===== config.mk =====
export PLATFORM = asap7
export DESIGN_NAME = round_constant_unit
export DESIGN_NICKNAME = d
export VERILOG_FILES = /design/src/rtl/rc_pkg.sv /design/src/rtl/rc_lane_add.sv /design/src/rtl/round_constant_unit.sv
export SDC_FILE = /design/constraint.sdc
export NUM_CORES = 1
export LEC_CHECK = 0
export ABC_AREA = 1
export BUFFER_PORTS_ARGS = -buffer_cell BUFx4_ASAP7_75t_R
export CAP_MARGIN = 10
export CORE_UTILIZATION = 35
export CORNER = BC
export DETAILED_ROUTE_END_ITERATION = 8
export PLACE_DENSITY = 0.64
export SETUP_SLACK_MARGIN = 10.0
export SYNTH_ARGS = -nofsm -noshare
export SYNTH_HDL_FRONTEND = slang
export SYNTH_SLANG_ARGS = --single-unit
export TNS_END_PERCENT = 100

===== constraint.sdc =====
# times in ps, capacitances in fF
create_clock -name clk -period 290 [get_ports clk]
set_input_delay 72.5 -clock clk [delete_from_list [all_inputs] [get_ports clk]]
set_output_delay 72.5 -clock clk [all_outputs]
set_load 10 [all_outputs]

===== src/rtl/rc_pkg.sv =====
// Shared round-constant table, FSM state type and index-clamping lookup
// for the round-constant unit.
package rc_pkg;

  localparam int NUM_RC = 12;

  localparam logic [6:0] RC_TABLE [NUM_RC] = '{
    7'h5A, 7'h34, 7'h73, 7'h66, 7'h57, 7'h35,
    7'h71, 7'h62, 7'h5F, 7'h25, 7'h51, 7'h22
  };

  typedef enum logic [0:0] {
    ST_IDLE = 1'b0,
    ST_RUN  = 1'b1
  } state_t;

  // Out-of-range indices saturate to the last populated entry.
  function automatic logic [6:0] rc_lookup(input int unsigned idx, input int unsigned n);
    logic [3:0] sel;
    sel = (idx >= n) ? 4'(n - 1) : 4'(idx);
    return RC_TABLE[sel];
  endfunction

endpackage


===== src/rtl/rc_lane_add.sv =====
// Combinational W-bit wrapping add (or subtract, when RC_INVERSE_EN is
// defined) of one state symbol with the round constant.
module rc_lane_add #(
  parameter int W = 7
) (
  input  logic [W-1:0] lane,
  input  logic [W-1:0] rc,
`ifdef RC_INVERSE_EN
  input  logic         inv,
`endif
  output logic [W-1:0] y
);

  function automatic logic [W-1:0] wrap_add(input logic [W-1:0] a, input logic [W-1:0] b);
    return a + b;
  endfunction

`ifdef RC_INVERSE_EN
  function automatic logic [W-1:0] wrap_sub(input logic [W-1:0] a, input logic [W-1:0] b);
    return a - b;
  endfunction

  assign y = inv ? wrap_sub(lane, rc) : wrap_add(lane, rc);
`else
  assign y = wrap_add(lane, rc);
`endif

endmodule


===== src/rtl/round_constant_unit.sv =====
// Multi-cycle round-constant adder: LANES packed W-bit symbols, one lane per
// enabled clock. Define RC_INVERSE_EN to enable per-instruction subtract (datab[8]).
module round_constant_unit
  import rc_pkg::*;
#(
  parameter int W      = 7,
  parameter int LANES  = 4,
  parameter int NUM_RC = rc_pkg::NUM_RC,
  parameter int IDX_W  = 4
) (
  input  logic        clk,
  input  logic        reset_n,
  input  logic        clk_en,
  input  logic        start,
  input  logic [31:0] dataa,
  input  logic [31:0] datab,
  output logic        done,
  output logic [31:0] result
);

  localparam int LW    = LANES * W;
  localparam int CNT_W = (LANES > 1) ? $clog2(LANES) : 1;

  state_t           state;
  logic [CNT_W-1:0] cnt;
  logic [LW-1:0]    lanes_p0;
  logic [W-1:0]     rc_p0;
  logic [LW-1:0]    result_p1;
  logic             accept;
  logic             last;
  logic [W-1:0]     lane_x;
  logic [W-1:0]     lane_y;
  logic             unused_in;

  assign accept    = clk_en && (state == ST_IDLE) && start;
  assign last      = (cnt == CNT_W'(LANES - 1));
  assign lane_x    = lanes_p0[int'(cnt) * W +: W];
  assign result    = 32'(result_p1);
  // Bits above the packed lanes and unused datab fields are don't-care.
  assign unused_in = ^{dataa, datab};

`ifdef RC_INVERSE_EN
  logic inv_p0;

  always_ff @(posedge clk)
    if (accept) inv_p0 <= datab[8];

  rc_lane_add #(.W(W)) u_lane_add (
    .lane (lane_x),
    .rc   (rc_p0),
    .inv  (inv_p0),
    .y    (lane_y)
  );
`else
  rc_lane_add #(.W(W)) u_lane_add (
    .lane (lane_x),
    .rc   (rc_p0),
    .y    (lane_y)
  );
`endif

  // p0: operand capture on an accepted start
  always_ff @(posedge clk) begin
    if (accept) begin
      lanes_p0 <= dataa[LW-1:0];
      rc_p0    <= W'(rc_lookup(32'(datab[IDX_W-1:0]), 32'(NUM_RC)));
    end
  end

  // p1: FSM, lane counter, result lanes and done pulse
  always_ff @(posedge clk or negedge reset_n) begin
    if (!reset_n) begin
      state     <= ST_IDLE;
      cnt       <= '0;
      done      <= 1'b0;
      result_p1 <= '0;
    end else if (clk_en) begin
      done <= 1'b0;
      case (state)
        ST_IDLE: begin
          if (start) begin
            state     <= ST_RUN;
            cnt       <= '0;
            result_p1 <= '0;
          end
        end
        ST_RUN: begin
          result_p1[int'(cnt) * W +: W] <= lane_y;
          if (last) begin
            done  <= 1'b1;
            state <= ST_IDLE;
            cnt   <= '0;
          end else begin
            cnt <= cnt + 1'b1;
          end
        end
        default: begin
          state <= ST_IDLE;
          cnt   <= '0;
        end
      endcase
    end
  end

endmodule


===== asap7_excerpts/config.mk =====
# From asap7/config.mk (excerpt)
# The design's config.mk overrides what is set with ?=.
export DONT_USE_CELLS          = *x1p*_ASAP7* *xp*_ASAP7*
export DONT_USE_CELLS          += SDF* ICG*
export IO_PLACER_H             ?= M4
export IO_PLACER_V             ?= M5
export PLACE_DENSITY ?= 0.60
export MIN_ROUTING_LAYER       ?= M2
export MIN_CLK_ROUTING_LAYER   ?= M4
export MAX_ROUTING_LAYER       ?= M7

===== asap7_excerpts/tech.lef =====
# From asap7/lef/asap7_tech_1x_201209.lef (excerpt)
LAYER M1
  TYPE ROUTING ;
  DIRECTION VERTICAL ;
  PITCH 0.036 ;
  WIDTH 0.018 ;
END M1
LAYER M2
  TYPE ROUTING ;
  DIRECTION HORIZONTAL ;
  WIDTH 0.018 ;
  PITCH 0.045 0.036 ;
END M2
LAYER M3
  TYPE ROUTING ;
  DIRECTION VERTICAL ;
  PITCH 0.036 ;
  WIDTH 0.018 ;
END M3
LAYER M4
  TYPE ROUTING ;
  DIRECTION HORIZONTAL ;
  PITCH 0.048 ;
  WIDTH 0.024 ;
END M4
LAYER M5
  TYPE ROUTING ;
  DIRECTION VERTICAL ;
  PITCH 0.048 ;
  WIDTH 0.024 ;
END M5
LAYER M6
  TYPE ROUTING ;
  DIRECTION HORIZONTAL ;
  PITCH 0.064 ;
  WIDTH 0.032 ;
END M6
LAYER M7
  TYPE ROUTING ;
  DIRECTION VERTICAL ;
  PITCH 0.064 ;
  WIDTH 0.032 ;
  TYPE ROUTING ;
  DIRECTION VERTICAL ;
END M7
# From asap7/lef/asap7sc7p5t_28_R_1x_220121a.lef (excerpt)
SITE asap7sc7p5t
  CLASS CORE ;
  SIZE 0.054 BY 0.270 ;
END asap7sc7p5t

===== asap7_excerpts/setRC.tcl =====
# From asap7/setRC.tcl (excerpt)
# Resistance in kohm and capacitance in fF, per um of wire. Final timing uses extracted values instead.
set_layer_rc -layer M2 -resistance 4.62311E-02 -capacitance 1.84542E-01
set_layer_rc -layer M3 -resistance 3.63251E-02 -capacitance 1.53955E-01
set_layer_rc -layer M4 -resistance 2.03083E-02 -capacitance 1.89434E-01
set_layer_rc -layer M5 -resistance 1.93005E-02 -capacitance 1.71593E-01
set_layer_rc -layer M6 -resistance 1.18619E-02 -capacitance 1.76146E-01
set_layer_rc -layer M7 -resistance 1.25311E-02 -capacitance 1.47030E-01
set_wire_rc -signal -resistance 3.23151E-02 -capacitance 1.73323E-01
set_wire_rc -clock -resistance 5.13971E-02 -capacitance 1.44549E-01

===== asap7_excerpts/cells.lib =====
/* An excerpt, not the whole library; the values are those that the flow read. Cells: for some kinds
   of gate, the type with the most total area after synthesis. Some cells of the worst setup path
   after layout are included. Delay tables are given for some arcs of that path, cut to the rows and
   columns near its slews and loads. Further tables are examples, with their first few index points
   only. All files have the units and conditions of the first. Other cells, attributes and tables
   are omitted. */
/* asap7/lib/NLDM/asap7sc7p5t_AO_RVT_FF_nldm_211120.lib.gz */
library (asap7sc7p5t_AO_RVT_FF_nldm_211120) {
  delay_model : table_lookup;
  capacitive_load_unit (1,ff);
  leakage_power_unit : "1pW";
  time_unit : "1ps";
  voltage_unit : "1V";
  nom_temperature : 0;
  nom_voltage : 0.77;
  operating_conditions (PVT_0P77V_0C) {
    process : 1;
    temperature : 0;
    voltage : 0.77;
  }
  cell (AO21x1_ASAP7_75t_R) {
    area : 0.08748;
    leakage_power () {
      value : 82.0151;
    }
    pin (Y) {
      direction : output;
      function : "(A1 * A2) + (B)";
    }
    pin (A1) {
      direction : input;
      capacitance : 0.620008;
    }
    pin (A2) {
      direction : input;
      capacitance : 0.634173;
    }
    pin (B) {
      direction : input;
      capacitance : 0.634463;
    }
  }
}
/* asap7/lib/NLDM/asap7sc7p5t_INVBUF_RVT_FF_nldm_220122.lib.gz */
library (asap7sc7p5t_INVBUF_RVT_FF_nldm_211120) {
  lu_table_template (delay_template_7x7_x1) {
    variable_1 : input_net_transition;
    variable_2 : total_output_net_capacitance;
  }
  cell (INVx1_ASAP7_75t_R) {
    area : 0.04374;
    leakage_power () {
      value : 32.6162;
    }
    pin (Y) {
      direction : output;
      function : "!A";
      timing () {
        related_pin : "A";
        timing_sense : negative_unate;
        timing_type : combinational;
        cell_rise (delay_template_7x7_x1) {
          index_1 ("10, 20, 40");
          index_2 ("0.72, 1.44, 2.88, 5.76");
          values ( \
            "6.61307, 8.77241, 12.5882, 20.1878", \
            "8.68634, 11.5546, 16.0743, 23.6779", \
            "11.5826, 15.3862, 21.4407, 30.6086" \
          );
        }
      }
    }
    pin (A) {
      direction : input;
      capacitance : 0.683716;
    }
  }
}
/* asap7/lib/NLDM/asap7sc7p5t_OA_RVT_FF_nldm_211120.lib.gz */
library (asap7sc7p5t_OA_RVT_FF_nldm_211120) {
  lu_table_template (delay_template_7x7_x1) {
    variable_1 : input_net_transition;
    variable_2 : total_output_net_capacitance;
  }
  cell (OAI21x1_ASAP7_75t_R) {
    area : 0.11664;
    leakage_power () {
      value : 91.5746;
    }
    pin (Y) {
      direction : output;
      function : "(!A1 * !A2) + (!B)";
      timing () {
        related_pin : "A1";
        timing_sense : negative_unate;
        timing_type : combinational;
        cell_rise (delay_template_7x7_x1) {
          index_1 ("10, 20");
          index_2 ("1.44, 2.88, 5.76");
          values ( \
            "11.0154, 14.7337, 22.0504", \
            "13.9745, 17.9575, 25.3339" \
          );
        }
      }
    }
    pin (A1) {
      direction : input;
      capacitance : 1.23921;
    }
    pin (A2) {
      direction : input;
      capacitance : 1.07892;
    }
    pin (B) {
      direction : input;
      capacitance : 1.37889;
    }
  }
}
/* asap7/lib/NLDM/asap7sc7p5t_SIMPLE_RVT_FF_nldm_211120.lib.gz */
library (asap7sc7p5t_SIMPLE_RVT_FF_nldm_250407) {
  lu_table_template (delay_template_7x7) {
    variable_1 : input_net_transition;
    variable_2 : total_output_net_capacitance;
  }
  cell (NAND3x2_ASAP7_75t_R) {
    area : 0.2916;
    pin (Y) {
      direction : output;
      function : "(!A) + (!B) + (!C)";
      timing () {
        related_pin : "B";
        timing_sense : negative_unate;
        timing_type : combinational;
        cell_rise (delay_template_7x7) {
          index_1 ("40, 80, 160");
          index_2 ("1.44, 2.88, 5.76");
          values ( \
            "18.7336, 21.7182, 26.8286", \
            "25.6429, 29.4715, 36.1475", \
            "36.3913, 41.3511, 49.8799" \
          );
        }
      }
    }
    pin (A) {
      direction : input;
      capacitance : 2.8911;
    }
    pin (B) {
      direction : input;
      capacitance : 2.82094;
    }
    pin (C) {
      direction : input;
      capacitance : 2.6173;
    }
  }
  cell (NOR2x1_ASAP7_75t_R) {
    area : 0.08748;
    cell_leakage_power : 45.8729;
    leakage_power () {
      value : 45.8729;
    }
    pin (Y) {
      direction : output;
      function : "(!A * !B)";
      timing () {
        related_pin : "A";
        timing_sense : negative_unate;
        timing_type : combinational;
        cell_fall (delay_template_7x7) {
          index_1 ("20, 40, 80");
          index_2 ("0.72, 1.44");
          values ( \
            "10.7685, 13.0528", \
            "13.8616, 16.8677", \
            "18.0619, 21.9238" \
          );
        }
      }
    }
    pin (A) {
      direction : input;
      capacitance : 1.08944;
    }
    pin (B) {
      direction : input;
      capacitance : 1.10419;
    }
  }
}
/* asap7/lib/NLDM/asap7sc7p5t_SEQ_RVT_FF_nldm_220123.lib */
library (asap7sc7p5t_SEQ_RVT_FF_nldm_220123) {
  lu_table_template (delay_template_7x7) {
    variable_1 : input_net_transition;
    variable_2 : total_output_net_capacitance;
  }
  power_lut_template (passive_power_template_7x1) {
    variable_1 : input_transition_time;
  }
  cell (DFFASRHQNx1_ASAP7_75t_R) {
    area : 0.37908;
    leakage_power () {
      value : 190.671;
    }
    pin (QN) {
      direction : output;
      function : "IQN";
      timing () {
        related_pin : "CLK";
        timing_sense : non_unate;
        timing_type : rising_edge;
        cell_rise (delay_template_7x7) {
          index_1 ("10, 20, 40");
          index_2 ("2.88, 5.76");
          values ( \
            "47.8334, 57.5094", \
            "50.5411, 60.2201", \
            "54.4694, 64.1477" \
          );
        }
      }
    }
    pin (CLK) {
      direction : input;
      capacitance : 0.503152;
      internal_power () {
        when : "(!D * !RESETN * !SETN * !QN)";
        rise_power (passive_power_template_7x1) {
          index_1 ("5, 10");
          values ( \
            "0.3345, 0.32966" \
          );
        }
      }
    }
    pin (D) {
      direction : input;
      capacitance : 0.623429;
    }
    pin (RESETN) {
      direction : input;
      capacitance : 0.802909;
    }
    pin (SETN) {
      direction : input;
      capacitance : 1.16446;
    }
    ff (IQN,IQNN) {
      clear : "!SETN";
      clocked_on : "CLK";
      next_state : "!D";
      preset : "!RESETN";
    }
  }
}

Yosys cells after proc, flatten, opt, wreduce, memory -nomap -nowiden:

Memories as Yosys holds them, arrays and structs flattened. A register that Yosys moved wholly into a read port is not among the register bits.
Index checks and enable logic that the tools add are counted.

* register bits after elaboration: 60
* bits in latches: 0
* memory bits (writable): 0
* ROM bits: 112
* bits of input ports: 68
* output and inout bits: 33
* logic and storage cells: 33
* memories: 1

Memories
* (name not given): depth 16, width 7, rd ports 1, clocked after memory_dff 1, wr ports 0, line rc_pkg.sv:21 `return RC_TABLE[sel];`

* add/subtract/negate cells: 3
* multiply operators: 1
* divide/modulo/power cells: 0
* magnitude comparators: 1
* eq/ne operators: 2
* shift-type cells: 3
* muxes and demuxes: 12
* bitwise logic cells: 2
* reduce and logical (&&, ||, !) cells: 3

Operators with widths (count)
* $pmux 28 s2: 1
* $neg 5->33: 1
* $shift 7x33->28 const A: 1
* $shiftx 7x33->28: 1
* $shiftx 28x32->7: 1
* $bwmux 28: 1
* $mux 28: 1
* $add 7x7->7: 1
* $mul 2x3->5 const B: 1
* $not 4->5: 1
* $ge 4x4->1 const B: 1
* $mux 1: 4
* $mux 2: 2
* $mux 4: 1
* $pmux 2 s2: 1
* $add 2x1->2 const B: 1
* $eq 2x2->1 const B: 1
* $logic_and 1x1->1: 2
* $ne 2x2->1 const B: 1
* $pmux 1 s2: 1
* $reduce_and 2->1: 1
* $not 1->1: 1

Logic depth before layout (Yosys ltp):

* word-level depth: 6
* depth in mapped cells: 12

Modules after synthesis:

From an unflattened synthesis, not the netlist that was laid out.

* cell total of the unflattened synthesis: 408
* area total of the unflattened synthesis: 55.389 um^2

Modules (own cells, without submodules)
* round_constant_unit: instances 1, cells each 364, area an instance 50.476 um^2, sequential area each 22.337 um^2
* rc_lane_add: instances 1, cells each 44, area an instance 4.913 um^2, sequential area each 0.000 um^2

Worst setup path after synthesis:

OpenSTA, ideal clock, no wires.

* kind: reg-to-reg
* from: reg cnt[0]
* to: reg result_p1[27]
* arrival: 247.4 ps
* required time: 274.5 ps
* path slack: 27.2 ps
* stages on the path, launching flop included: 13
* path buffers: 2
* cells stage by stage: DFFASRHQNx1 BUFx12f BUFx12f NOR2x1 OAI21x1 AOI21x1 INVx1 FAx1 NAND3x2 NOR2x1 OAI21x1 XOR2x2 OAI21x1

* cells in the longest elaborated chain, start to end: 6
* elaborated cells on any way between the ends: 8
* classes of those cells: 2 x add/sub; 1 x mul; 3 x shift; 2 x mux

Ends and longest elaborated chain
* start: declaration: line round_constant_unit.sv:25 `logic [CNT_W-1:0] cnt;`
* start signal: assignment: line round_constant_unit.sv:94 `cnt <= cnt + 1'b1;`
* $mul 2x3->5 *: line round_constant_unit.sv:37, round_constant_unit.sv:88
* $shiftx 28x32->7: line round_constant_unit.sv:37 `assign lane_x = lanes_p0[int'(cnt) * W +: W];`
* $add 7x7->7: line rc_lane_add.sv:15 `return a + b;`
* $shiftx 7x33->28: line round_constant_unit.sv:88 `result_p1[int'(cnt) * W +: W] <= lane_y;`
* $bwmux 28 *: line round_constant_unit.sv:88
* $pmux 28 s2 *: line round_constant_unit.sv:79 `case (state)`
* end signal: indexed assignment: line round_constant_unit.sv:88
* end: declaration: line round_constant_unit.sv:28 `logic [LW-1:0] result_p1;`

Mark *: on every way between the ends. The rest lies on a longest branch, timed or not.
A chain may end at the register's enable or synchronous reset.

Worst setup path after layout:

* from: reg cnt[0]
* to: reg result_p1[20]

The elaborated chain is that of the path after synthesis.

Cells and area after synthesis, for the excerpt's cell types:

Instances and area
* DFFASRHQNx1: count 32, area 12.131 um^2
* NOR2x1: count 66, area 5.774 um^2
* AO21x1: count 36, area 3.149 um^2
* OAI21x1: count 25, area 2.916 um^2
* INVx1: count 62, area 2.712 um^2
* NAND3x2: count 1, area 0.292 um^2
* other types (25): count 139, area 22.380 um^2
* all cells: count 361, area 49.353 um^2

Slew, load and delay along the final worst setup path:

Extracted parasitics: loads include the wires, and delays are computed at the effective capacitance, not at the whole load.

* kind: reg-to-reg
* launch clock arrival: 45.6 ps

Arcs
* DFFASRHQNx1: timing arc CLK -> QN, edge in and out rise -> rise, wire delay to the input 0.0 ps, input slew 16.7 ps, fanout 3, load capacitance 5.11 fF, cell delay 56.8 ps
* BUFx6f: timing arc A -> Y, edge in and out rise -> rise, wire delay to the input 0.7 ps, input slew 41.7 ps, fanout 15, load capacitance 18.98 fF, cell delay 24.7 ps
* NOR2x1: timing arc A -> Y, edge in and out rise -> fall, wire delay to the input 4.6 ps, input slew 29.0 ps, fanout 1, load capacitance 1.28 fF, cell delay 14.2 ps
* OAI21x1: timing arc A1 -> Y, edge in and out fall -> rise, wire delay to the input 0.1 ps, input slew 15.2 ps, fanout 2, load capacitance 1.88 fF, cell delay 13.7 ps
* AOI21x1: timing arc A2 -> Y, edge in and out rise -> fall, wire delay to the input 0.1 ps, input slew 18.0 ps, fanout 3, load capacitance 2.81 fF, cell delay 12.7 ps
* INVx1: timing arc A -> Y, edge in and out fall -> rise, wire delay to the input 0.2 ps, input slew 19.8 ps, fanout 1, load capacitance 2.31 fF, cell delay 14.1 ps
* FAx1: timing arc B -> CON, edge in and out rise -> fall, wire delay to the input 0.1 ps, input slew 18.6 ps, fanout 2, load capacitance 3.66 fF, cell delay 28.1 ps
* NAND3x2: timing arc B -> Y, edge in and out fall -> rise, wire delay to the input 0.2 ps, input slew 46.9 ps, fanout 4, load capacitance 3.93 fF, cell delay 24.9 ps
* NOR2x1: timing arc B -> Y, edge in and out rise -> fall, wire delay to the input 0.5 ps, input slew 26.9 ps, fanout 1, load capacitance 1.14 fF, cell delay 11.2 ps
* OAI21x1: timing arc A2 -> Y, edge in and out fall -> rise, wire delay to the input 0.1 ps, input slew 13.2 ps, fanout 1, load capacitance 0.96 fF, cell delay 10.0 ps
* XOR2x2: timing arc A -> Y, edge in and out rise -> fall, wire delay to the input 0.1 ps, input slew 12.9 ps, fanout 4, load capacitance 6.04 fF, cell delay 27.9 ps
* OAI21x1: timing arc A2 -> Y, edge in and out fall -> rise, wire delay to the input 1.1 ps, input slew 21.0 ps, fanout 1, load capacitance 0.85 fF, cell delay 11.1 ps

* arrival: 303.1 ps
* required time: 322.3 ps
* path slack: 19.3 ps

==> results.sh <==
export IMPL_run_status="complete, no violations"
export IMPL_dp_cells=534
export IMPL_yosysSeqAreaShare_pct=45.3
export IMPL_critPathCaptureType="flop"
export IMPL_maxCapViolations=0
export IMPL_p_per_area_nw_per_um2=40800
export IMPL_rsz0062_at_grt="false"
export IMPL_portBuffers=64
export IMPL_drc=0
export IMPL_grt_overflow_total=0
export IMPL_std_cell_rows=43
export IMPL_setup_viol_count_final=0
export IMPL_cpMaxStageDelayCell="DFFASRHQNx1"
export IMPL_num_io_pins=101
export IMPL_start_kind="flop"
export IMPL_rr_endpoint="result_p1[20]"
export IMPL_path_cells="BUFx6f > NOR2x1 > OAI21x1 > AOI21x1 > INVx1 > FAx1 > NAND3x2 > NOR2x1 > OAI21x1 > XOR2x2 > OAI21x1"
export IMPL_final_hold_violation_count=0
export IMPL_drt_iter0_markers=48
export IMPL_ant_nets=0
export IMPL_h_tree_depth=3
export IMPL_placed_area_um2=58.7
export IMPL_path_buf_inv=2
export IMPL_cp_endpoint="result_p1[20]"
export IMPL_period_share_pct=93.4
export IMPL_grt_usage_pct=5.78
export IMPL_synth_distinct_cells=31
export IMPL_startpoint="cnt[0]"
export IMPL_slew_viol_final=0
export IMPL_min_path_type="in2async"
export IMPL_ys_ff_latch=67
export IMPL_cts_tree="built"
export IMPL_syn_area_um2=49.4
export IMPL_cts_sinks=67
export IMPL_cts_buffers=9
export IMPL_drt_pass1_iterations=3
export IMPL_drive_above_1_share_pct=24.9
export IMPL_clk_latency_ps=46
export IMPL_via_count=3189
export IMPL_setup_tns_final_ps=0
export IMPL_clock_skew_ps=2.76
export IMPL_holdWs_ps=31.9
export IMPL_timing_slew_headroom_pct=77.0
export IMPL_max_freq_mhz=3690
export IMPL_most_common_layout_cells="BUFx4 (73), NOR2x1 (66), INVx1 (62)"
export IMPL_crit_arrival_ps=303
export IMPL_slowest_delay_ps=57
export IMPL_dieArea_um2=192
export IMPL_die_h_um=13.9
export IMPL_place_gp_congestion=0.550
export IMPL_finish_cell_count_without_fillers=552
export IMPL_root_buffer="BUFx4"
export IMPL_final_common_cell="BUFx4"
export IMPL_fill_cells=731
export IMPL_clkSlewWorstSetupHoldPaths_ps=17
export IMPL_irDropWorstVdd_mv=8.48
export IMPL_crit_path_max_fanout=15
export IMPL_initial_core_util_pct=35.9
export IMPL_viasPerCell=5.78
export IMPL_grt_max_degree=57
export IMPL_crit_family="flip-flops"
export IMPL_regToRegStartpoint="cnt[0]"
export IMPL_tightest_slew_ps=73.7
export IMPL_grt_pass1_vias=3139
export IMPL_antenna_cells=0
export IMPL_synthCells=361
export IMPL_rrSetupSlack_ps=19
export IMPL_wirelength_um=869
export IMPL_cts_buffer_depth=2
export IMPL_setup_ws_ps=19.3
export IMPL_fin_area_um2=61.1
export IMPL_grt_pass1_wl_um=1440
export IMPL_critPathRequiredTime_ps=322
export IMPL_core_area_um2=137
export IMPL_cp_common_cell="OAI21x1"
export IMPL_path_class="reg2reg"
export IMPL_path_depth=11
export IMPL_wl_per_cell_um=1.57
export IMPL_ys_warnings_count=1
export IMPL_fin_nets=530
export IMPL_leakage_nw=31.3
export IMPL_finalCriticalPeriod_ps=271
export IMPL_area_growth_pct=23.8
export IMPL_dp_slack_ps=19.9
export IMPL_dp_hpwl_um=705
export IMPL_ff2ff_path_depth=11
export IMPL_synth_area_per_cell_um2=0.137
export IMPL_die_x_um=13.9
Yosys cell counts (all sizes together):
master      n  area share (%)
AND2        7             1.2
AND3        4            0.71
AO21       36             6.4
AO22        2            0.53
AO32        8             1.9
AOI21      11             2.6
AOI22       1            0.30
BUF        15             3.4
DFFASRHQN  32              25
DFFHQN     35              21
FA          1            0.41
INV        64             5.8
MAJ         2            0.53
NAND2      15             2.9
NAND3       5             1.9
NOR2       66              12
OA21        5             1.0
OA22        3            0.89
OAI21      25             5.9
OAI22      14             4.1
OR2         2            0.35
TIEHI       1           0.089
TIELO       1           0.089
XNOR2       1            0.35
XOR2        5             1.6
registers in the layout, indices dropped and copies added (netlist names):
name       cells
cnt            2
done           1
lanes_p0      28
rc_p0          7
result_p1     28
state          1
layout make-up:
type	count	area, um2	share of cell area [%]
clock inverters	3	0.262	0.429
repair buffers	70	7.17	11.7
flip-flops and latches	67	22.3	36.5
multi-input cells	213	22.4	36.7
inverters	64	2.86	4.68
well taps	86	2.51	4.10
clock buffers	13	2.00	3.27
tie cells	36	1.57	2.58
timing repair:
| item | CTS | global route |
|---|---|---|
| resized for setup | 0 | 0 |
| setup buffers | 0 | 2 |
| setup endpoints to repair | 0 | 4 |
| hold buffers | 0 | 0 |
layer usage:
metal / GRT usage, % / part of all wire (%) / routed length, um
M7: 0 / 0 / 0
M6: 0 / 0 / 0
M5: 1.82 / 3.2 / 28
M4: 2.67 / 8.9 / 77
M3: 11.1 / 46 / 404
M2: 12.9 / 41 / 359
kinds of logic (layout without fill, tap and decap cells):
group	count (synthesis)	count (layout)	synth area share, %
buffers and inverters	79	150	9.19
other	2	36	0.177
adders and majority gates	3	3	0.945
and+or+nand+nor	99	99	18.8
AOI/OAI and AO/OA	105	105	23.7
xor gates and xnor gates	6	6	1.98
DFF	67	67	45.3
worst min path at each step:
stage	startpoint	to	slack, ps	cells past startpoint
5_1_grt	reset_n	result_p1[3]	31	1
3_3_place_gp	result_p1[0]	result_p1[0]	40	1
6_report	reset_n	result_p1[3]	32	1
3_5_place_dp	result_p1[18]	result_p1[18]	40	1
2_1_floorplan	result_p1[0]	result_p1[0]	38	1
4_1_cts	reset_n	result_p1[3]	35	1
stage by stage:
step	util [%]	power, mW
2_1_floorplan	-	1.97
3_3_place_gp	42.7	2.17
3_5_place_dp	42.7	2.19
4_1_cts	44.4	2.50
5_1_grt	44.5	2.58
6_report	44.5	2.50
report_power, final:
group | internal [mW] | switching (mW) | total, mW
Clock | 0.188 | 0.132 | 0.320
Sequential | 0.603 | 0.129 | 0.732
Combinational | 0.558 | 0.887 | 1.44
Total | 1.35 | 1.15 | 2.50
(Power assumes the default switching activity.)
